## config.mk

```make
export PLATFORM = asap7
export DESIGN_NAME = pc_sequencer
export DESIGN_NICKNAME = d
export VERILOG_FILES = /design/src/rtl/pc_pkg.sv /design/src/rtl/pc_adder.sv /design/src/rtl/pc_sequencer.sv
export SDC_FILE = /design/constraint.sdc
export NUM_CORES = 1
export LEC_CHECK = 0
export BUFFER_PORTS_ARGS = -buffer_cell BUFx2_ASAP7_75t_R
export CORE_MARGIN = 2
export CORE_UTILIZATION = 58
export CORNER = BC
export CTS_BUF_LIST = BUFx16f_ASAP7_75t_R
export DETAILED_ROUTE_END_ITERATION = 12
export PLACE_DENSITY = 0.9
export REMOVE_ABC_BUFFERS = 1
export SETUP_SLACK_MARGIN = 50.0
export SLEW_MARGIN = 5
export SYNTH_ARGS = -nofsm -noshare
export SYNTH_HDL_FRONTEND = slang
export SYNTH_HIERARCHICAL = 1
export SYNTH_MINIMUM_KEEP_SIZE = 0
export SYNTH_SLANG_ARGS = --single-unit
export TNS_END_PERCENT = 20
```

## constraint.sdc

```tcl
# times in ps, capacitances in fF
create_clock -name clk -period 615 [get_ports clk]
set_input_delay 123 -clock clk [delete_from_list [all_inputs] [get_ports clk]]
set_output_delay 123 -clock clk [all_outputs]
set_load 2 [all_outputs]
```

## src/rtl/pc_pkg.sv

```systemverilog
// rtl/pc_pkg.sv - shared types and constants for the PC sequencer
package pc_pkg;

    localparam int PC_W = 32;
    localparam logic [PC_W-1:0] PC_INC = 32'd4;

    typedef enum logic [1:0] {
        ST_BOOT = 2'd0,
        ST_RUN  = 2'd1,
        ST_HALT = 2'd2
    } pc_state_e;

    function automatic logic pc_misaligned(input logic [PC_W-1:0] addr);
        return addr[1:0] != 2'b00;
    endfunction

endpackage

```

## src/rtl/pc_adder.sv

```systemverilog
// rtl/pc_adder.sv - sequential PC incrementer, wraps modulo 2^32
module pc_adder
    import pc_pkg::*;
(
    input  logic [PC_W-1:0] pc_i,
    output logic [PC_W-1:0] sum_o
);

    assign sum_o = pc_i + PC_INC;

endmodule

```

## src/rtl/pc_sequencer.sv

```systemverilog
// rtl/pc_sequencer.sv - program counter, redirect priority mux, stall/flush control
// Optional: PC_MISALIGN_TRAP_EN traps misaligned branch/jump targets and adds misalign_o.
module pc_sequencer
    import pc_pkg::*;
#(
    parameter logic [31:0] RESET_VECTOR = 32'h0000_0000,
    parameter logic [31:0] TRAP_VECTOR  = 32'h0000_0004
) (
    input  logic        clk,
    input  logic        rst,
    input  logic        stall_i,
    input  logic        halt_i,
    input  logic        resume_i,
    input  logic        jmp_i,
    input  logic [31:0] jmp_tgt_i,
    input  logic        br_i,
    input  logic [31:0] br_tgt_i,
    input  logic        exc_i,
`ifdef PC_MISALIGN_TRAP_EN
    output logic        misalign_o,
`endif
    output logic [31:0] pc_o,
    output logic [31:0] pc_plus4_o,
    output logic        fetch_vld_o,
    output logic        flush_ifid_o,
    output logic        flush_idex_o
);

    pc_state_e   state_q, state_d;
    logic [31:0] pc_q, pc_d;
    logic        pend_vld_q, pend_vld_d;
    logic [31:0] pend_tgt_q, pend_tgt_d;
    logic [31:0] jmp_sel_tgt;
`ifdef PC_MISALIGN_TRAP_EN
    logic        misalign_q, misalign_d;
`endif

    pc_adder u_pc_adder (
        .pc_i  (pc_q),
        .sum_o (pc_plus4_o)
    );

    // A live ID jump always supersedes an older latched one.
    assign jmp_sel_tgt = jmp_i ? jmp_tgt_i : pend_tgt_q;

    always_comb begin
        state_d      = state_q;
        pc_d         = pc_q;
        pend_vld_d   = pend_vld_q;
        pend_tgt_d   = pend_tgt_q;
        fetch_vld_o  = 1'b0;
        flush_ifid_o = 1'b0;
        flush_idex_o = 1'b0;
`ifdef PC_MISALIGN_TRAP_EN
        misalign_d   = 1'b0;
`endif
        case (state_q)
            ST_BOOT: begin
                state_d = ST_RUN;
            end
            ST_RUN: begin
                fetch_vld_o = 1'b1;
                state_d     = halt_i ? ST_HALT : ST_RUN;
                if (exc_i) begin
                    pc_d         = TRAP_VECTOR;
                    flush_ifid_o = 1'b1;
                    flush_idex_o = 1'b1;
                    pend_vld_d   = 1'b0;
                    state_d      = ST_RUN;
                end else if (br_i) begin
                    pc_d         = br_tgt_i;
                    flush_ifid_o = 1'b1;
                    flush_idex_o = 1'b1;
                    pend_vld_d   = 1'b0;
`ifdef PC_MISALIGN_TRAP_EN
                    if (pc_misaligned(br_tgt_i)) begin
                        pc_d       = TRAP_VECTOR;
                        misalign_d = 1'b1;
                    end
`endif
                end else if ((jmp_i || pend_vld_q) && !stall_i) begin
                    pc_d         = jmp_sel_tgt;
                    flush_ifid_o = 1'b1;
                    pend_vld_d   = 1'b0;
`ifdef PC_MISALIGN_TRAP_EN
                    if (pc_misaligned(jmp_sel_tgt)) begin
                        pc_d         = TRAP_VECTOR;
                        flush_idex_o = 1'b1;
                        misalign_d   = 1'b1;
                    end
`endif
                end else if (jmp_i) begin
                    // Stalled jump: remember it, release when the stall drops.
                    pend_vld_d = 1'b1;
                    pend_tgt_d = jmp_tgt_i;
                end else if (!stall_i) begin
                    pc_d = pc_plus4_o;
                end
            end
            ST_HALT: begin
                if (exc_i) begin
                    pc_d         = TRAP_VECTOR;
                    flush_ifid_o = 1'b1;
                    flush_idex_o = 1'b1;
                    pend_vld_d   = 1'b0;
                    state_d      = ST_RUN;
                end else if (resume_i) begin
                    state_d = ST_RUN;
                end
            end
            default: begin
                state_d = ST_BOOT;
            end
        endcase
    end

    always_ff @(posedge clk) begin
        if (rst) begin
            state_q    <= ST_BOOT;
            pc_q       <= RESET_VECTOR;
            pend_vld_q <= 1'b0;
            pend_tgt_q <= '0;
        end else begin
            state_q    <= state_d;
            pc_q       <= pc_d;
            pend_vld_q <= pend_vld_d;
            pend_tgt_q <= pend_tgt_d;
        end
    end

`ifdef PC_MISALIGN_TRAP_EN
    always_ff @(posedge clk) begin
        if (rst) begin
            misalign_q <= 1'b0;
        end else begin
            misalign_q <= misalign_d;
        end
    end

    assign misalign_o = misalign_q;
`endif

    assign pc_o = pc_q;

endmodule

```

==> results of run 1 <==
-- report_power, final --
part	switching [mW]	internal (mW)
combinational	0.0453	0.0523
clock	0.0776	0.150
sequential	0.00481	0.175
-- cells by family after synthesis --
group                     share of synthesized area, %
buffers and inverters                            11.68
DFF                                              30.86
AOI/OAI and AO/OA                                27.29
xor gates and xnor gates                         7.416
and+or+nand+nor                                  22.75
-- layout by cell type, fill, tap and decap left out --
| cell type | n |
|---|---|
| AND2x2 | 3 |
| OR2x2 | 33 |
| AND4x1 | 12 |
| BUFx10 | 1 |
| AOI21x1 | 2 |
| NAND2x1 | 42 |
| AO32x1 | 31 |
| XNOR2x2 | 8 |
| NOR2x1 | 1 |
| AO21x1 | 2 |
| OA21x2 | 33 |
| AND3x1 | 12 |
| AND5x1 | 7 |
| BUFx3 | 4 |
| BUFx16f | 10 |
| OA222x2 | 31 |
| AND4x2 | 6 |
| XOR2x2 | 18 |
| XOR2x1 | 3 |
| INVx3 | 1 |
| AND3x2 | 1 |
| BUFx2 | 138 |
| OR3x1 | 40 |
| AO221x1 | 1 |
| INVx1 | 73 |
| OR4x2 | 1 |
| AOI211x1 | 2 |
| DFFHQNx1 | 67 |
| INVx2 | 5 |
| OA211x2 | 34 |
-- worst register-to-register path, stage by stage, from the launching register on --
cell	delay [ps]
DFFHQNx1	116
AOI21x1	55
BUFx3	41
OR4x2	114
NAND2x1	46
OA211x2	24
-- area by class of cell --
class | instances | area (µm²)
multi-input cells | 323 | 36.39
inverters | 73 | 3.208
clock inverters | 6 | 0.3499
repair buffers | 143 | 10.61
flip-flops and latches | 67 | 19.54
well taps | 76 | 2.216
fillers | 568 | 30.85
clock buffers | 10 | 3.208
-- layer usage --
metal	wire (µm)	GRT usage (%)	up-vias
M5	144	5.408	0
M1	-	-	2063
M2	540	19.63	2950
M4	231	3.287	112
M6	0	0	0
M7	0	0	-
M3	841	19.72	518
-- sequential cells by signal, summed over array words and instances (netlist names) --
register	flops
pc_o	32
pend_tgt_q	32
pend_vld_q	1
state_q	2
-- through the flow --
step / std cells / total power [mW]
6_report: 698 / 0.5053
5_1_grt: 698 / 0.5142
4_1_cts: 698 / 0.5044
3_5_place_dp: 682 / 0.2800
3_3_place_gp: 681 / 0.2780
2_1_floorplan: 463 / 0.2479
-- worst min path at each step --
stage / from / to / depth (start not counted)
finish: pc_o[2] / pc_o[2] / 2
global route: pc_o[2] / pc_o[2] / 2
CTS: pc_o[2] / pc_o[2] / 2
detailed placement: pc_o[2] / pc_o[2] / 2
global placement: pc_o[2] / pc_o[2] / 2
floorplan: pc_o[2] / pc_o[2] / 2
-- Yosys cell counts (6+ instances only) --
master / instances
AO32x1: 31
OA211x2: 34
DFFHQNx1: 67
OR2x2: 33
OA222x2: 31
AND4x1: 12
XOR2x2: 18
AND3x1: 12
OR3x1: 40
AND5x1: 7
AND4x2: 6
XNOR2x2: 8
NAND2x1: 42
INVx1: 72
OA21x2: 33
BUFx2: 39
==> out/metrics.csv, run 1 <==
stage;metric;value;unit
floorplan;die_w;14.45;µm
global_routing;grt_pass1_vias;5110;
synth;async_reset_ff_share;0;%
global_routing;overflow;0;
worst_setup_path;crit_cells;7;
global_routing;grt_usage;9.818;%
cts;cts_sinks;67;
final_layout;final_net_count;689;
synth;ys_seq_elements;67;
routing;wirelength;1756;µm
place;dp_slack;180.6;ps
cts;postCtsResizedCells;0;
timing;finalMaxSlewViolations;0;
floorplan;core-area;106.4;µm²
timing;period_minus_slack;414.7;ps
cts;cts_buffers;9;
timing;relSlewSlack;35.42;%
final_layout;layout-drive-gt1-share;52.57;%
timing;post-route-period-util;67.43;%
routing;ant_nets;0;
timing;fin_skew;2.534;ps
routing;remaining_drc_errors;0;
place;dpl_cell_area;71.97;µm²
synth;yosys-top-cells-area;DFFHQNx1 (31%), OA222x2 (8.6%), OA211x2 (6.3%);
synth;synthFlopType;DFFHQNx1;
worst_setup_path;start_kind;input pin;
routing;firstDrtPassIters;4;
synth;yosysTopAreaCellShare;30.86;%
timing;hold_slack;47.63;ps
floorplan;start_util;59.51;%
routing;vias_per_cell;8.085;
cts;clk_latency;37;ps
global_routing;grt_first_pass_wirelength;2674;µm
cts;cts_setup_buffers;0;
routing;drtIter0Drc;171;
timing;grt_setup_unrepaired;false;
place;hpwl;1234;µm
cts;cts_tree;done;
timing;setup-violations-final;0;
timing;fin_ws;200.3;ps
worst_setup_path;critical_path.endpoint_type;register;
run_status;status;finished clean;
worst_setup_path;crit_fanout;64;
final_layout;syn2layout_area_growth;19.30;%
power;p_per_area;6690;nW/µm²
synth;yosysWarnings;33;
worst_setup_path;critical_path.endpoint;pend_tgt_q[0];
floorplan;die_h;14.45;µm
final_layout;diodes;0;
worst_setup_path;arrival;438;ps
cts;cts_hold_buf;0;
worst_setup_path;crit_path_max_incr_delay;108;ps
place;io_buffers;138;
worst_setup_path;reg2reg_to;pend_tgt_q[0];
routing;num_vias;5643;
timing;finalHoldViolCount;0;
place;place.gp.congestion;0.5816;
floorplan;ioPinCount;139;
synth;synth_area_leader_cell;DFFHQNx1;
synth;synth_area;63.31;µm²
cts;cts_buffer_depth;2;
worst_setup_path;r2r_cells;5;
routing;wl_per_cell;2.516;µm
synth;syn_area_per_cell;0.1241;µm²
synth;netlist_instances;510;
power;ir_drop;2.908;mV
final_layout;design_area;75.52;µm²
synth;synth.distinct_cells;29;
worst_setup_path;r2r_start;pend_vld_q;
timing;worst_pin_slew;206.7;ps
worst_setup_path;cp.required;639;ps
worst_setup_path;path_buf_inv;3;
final_layout;postLayoutCoreUtil;71.00;%
cts;htreeDepth;3;
cts;root_buffer;BUFx16f;
worst_setup_path;crit_path_start;jmp_i;
global_routing;grt_max_degree;65;
worst_setup_path;reg2reg_slack;207;ps
worst_setup_path;critPathSlowestCell;OR4x2;
worst_hold_path;hold_class;register to register;
power;power.leakage;49.23;nW
timing;fmax;2411;MHz
floorplan;dieArea;208.7;µm²
cts;clk_pin_slew;8;ps
synth;seq_area_frac_synth;30.86;%
flow_run;cap_violations;0;
worst_setup_path;path_delay_family;simple AND/OR/NAND/NOR gates;
worst_setup_path;crit_chain;BUFx2 > INVx2 > AOI21x1 > BUFx3 > OR4x2 > NAND2x1 > OA211x2;
timing;setup-tns-final;0;ps
floorplan;rows;38;
worst_setup_path;criticalPathCategory;input pin to register;
No activity file was read; power rests on OpenSTA's default activity.
==> run 2: changes to the inputs <==
- ABC_AREA: unset -> 1
- CORE_UTILIZATION: 58 -> 57
- PLACE_DENSITY: 0.9 -> 0.85
- clock period: 615 -> 390 ps (I/O delays scaled with it)
==> out/metrics.csv, run 2 <==
stage;metric;value;unit
routing;wl_m3;960;µm
timing;worst_pin_slew;176.7;ps
worst_setup_path;reg2reg_slack;146;ps
worst_setup_path;criticalPathCategory;register to output port;
worst_setup_path;crit_path_start;pc_o[2];
synth;synth_common_cells;NAND2x1 (250), AOI21x1 (128), OAI21x1 (72);
cts;clk_pin_slew;9;ps
timing;finalMaxSlewViolations;0;
place;place.gp.congestion;0.5821;
global_routing;grt_max_degree;66;
routing;ant_nets;0;
cts;cts_tree;done;
final_layout;instances_no_fill;977;
cts;cts_buffers;9;
routing;vias_per_cell;6.728;
worst_setup_path;reg2reg_to;pc_o[3];
synth;synth_area;86.55;µm²
routing;num_vias;6573;
place;dp.cells;961;
worst_setup_path;r2r_start;pend_vld_q;
cts;postCtsResizedCells;0;
floorplan;die_w;16.32;µm
cts;clk_latency;38;ps
floorplan;rows;45;
run_status;status;finished clean;
global_routing;grt_pass1_vias;6019;
worst_hold_path;hold_class;register to register;
floorplan;core-area;148.9;µm²
synth;yosys-top-cells-area;NAND2x1 (25%), DFFHQNx1 (23%), AOI21x1 (17%);
timing;setup-violations-final;0;
global_routing;overflow;0;
synth;yosysTopAreaCellShare;25.27;%
power;power.leakage;62.24;nW
flow_run;cap_violations;0;
power;p_per_area;8711;nW/µm²
synth;synth_most_common_cell;NAND2x1;
cts;htreeDepth;3;
timing;post-route-period-util;79.57;%
place;io_buffers;138;
synth;synthFlopType;DFFHQNx1;
cts;root_buffer;BUFx16f;
floorplan;ioPinCount;139;
cts;cts_sinks;67;
worst_setup_path;critical_path.endpoint;pc_plus4_o[23];
worst_setup_path;cp.required;312;ps
final_layout;diodes;0;
routing;wirelength_m2;667;µm
worst_setup_path;start_kind;register;
global_routing;grt_usage;9.020;%
synth;netlist_instances;768;
worst_setup_path;arrival;232;ps
final_layout;layout_common_cells;NAND2x1 (250), BUFx2 (138), AOI21x1 (128), OAI21x1 (72), DFFHQNx1 (67);
synth;ys_seq_elements;67;
cts;cts_setup_buffers;0;
worst_setup_path;crit_fanout;5;
final_layout;layout-drive-gt1-share;27.17;%
final_layout;final_net_count;954;
floorplan;start_util;58.11;%
place;hpwl;1533;µm
floorplan;die_h;16.32;µm
final_layout;multi_input_area;60.03;µm²
place;dp_slack;88.21;ps
synth;syn_area_per_cell;0.1127;µm²
synth;async_reset_ff_share;0;%
global_routing;grt_first_pass_wirelength;3072;µm
final_layout;regArea;19.54;µm²
final_layout;layout_commonest_cell;NAND2x1;
routing;remaining_drc_errors;0;
synth;synth.distinct_cells;25;
synth;synth_area_leader_cell;NAND2x1;
timing;finalHoldViolCount;0;
synth;seq_area_frac_synth;22.57;%
synth;yosysWarnings;33;
routing;wl_m4;203;µm
routing;firstDrtPassIters;2;
worst_setup_path;critical_path.endpoint_type;output port;
timing;grt_setup_unrepaired;false;
routing;drtIter0Drc;65;
timing;period_minus_slack;310.3;ps
cts;cts_buffer_depth;2;
final_layout;syn2layout_area_growth;15.99;%
timing;relSlewSlack;44.79;%
timing;fin_ws;79.69;ps
worst_setup_path;r2r_cells;7;
floorplan;dieArea;266.4;µm²
routing;wl_per_cell;1.983;µm
routing;wirelength;1937;µm
power;ir_drop;3.321;mV
timing;fin_skew;2.671;ps
cts;cts_hold_buf;0;
final_layout;n_fill_cell;839;
timing;fmax;3223;MHz
timing;setup-tns-final;0;ps
## run 2: cell types whose count changed after synthesis, sizes merged, moves of 7 or more
cell	before	now
AOI21	2	128
XOR2	21	12
AO32	31	0
AND5	7	0
OA211	34	0
OAI21	0	72
NOR2	1	47
OA21	33	1
OA222	31	0
OR3	40	0
AND3	13	2
NAND3	0	8
NAND2	42	257
AND4	18	0
## run 2: final cells by class
type	instances	share of cell area (%)
clock inverter	6	0.3486
timing repair buffer	151	11.45
clock buffer	10	3.195
inverter	70	3.137
sequential	67	19.46
tap	90	2.614
multi-input combinational	583	59.80
## run 2: metrics by stage
step	hold WS (ps)	area [µm²]	util, %	power (mW)
final	38.30	100.4	67.40	0.8745
after global routing	38.99	100.4	67.40	0.8960
after CTS	38.54	100.4	67.40	0.8766
after detailed placement	38.08	96.83	65.01	0.5178
after global placement	37.32	96.83	65.01	0.5161
after floorplan	36.60	82.70	-	0.4557
## run 2: critical path, cell delays in order, from the launching register on
cell and delay [ps]:
DFFHQNx1 38, INVx1 18, NAND2x2 19, NOR2x2 21
NAND2x2 16, NOR2x1 20, NAND2x1 15, XNOR2x2 28
BUFx2 17
## run 2: kinds of logic after synthesis
group,count (synthesis),share of synthesized area [%]
simple gates,354,37.43
flops,67,22.57
buf+inv,118,8.069
xor+xnor,23,4.346
compound gates,206,27.58
## run 2: how the worst min path moves through the flow
stage,start,end,cells after the start
final,pend_tgt_q[2],pend_tgt_q[2],1
after global routing,pend_tgt_q[25],pend_tgt_q[25],1
after CTS,pend_tgt_q[2],pend_tgt_q[2],1
after detailed placement,pend_tgt_q[2],pend_tgt_q[2],1
after global placement,pend_tgt_q[2],pend_tgt_q[2],1
after floorplan,pend_tgt_q[2],pend_tgt_q[2],1
## run 2: power breakdown
group	total [mW]	switching [mW]	internal, mW
logic	0.224	0.141	0.0826
clock network	0.362	0.125	0.237
registers	0.288	0.00812	0.280
## run 2: metal layers
| metal | vias up | track usage [%] | share of wire, % |
|---|---|---|---|
| M1 | 2629 | - | - |
| M2 | 3479 | 18.54 | 34 |
| M3 | 365 | 18.69 | 50 |
| M4 | 100 | 3.121 | 10 |
| M5 | 0 | 3.361 | 5.4 |
| M6 | 0 | 0 | 0 |
| M7 | - | 0 | 0 |
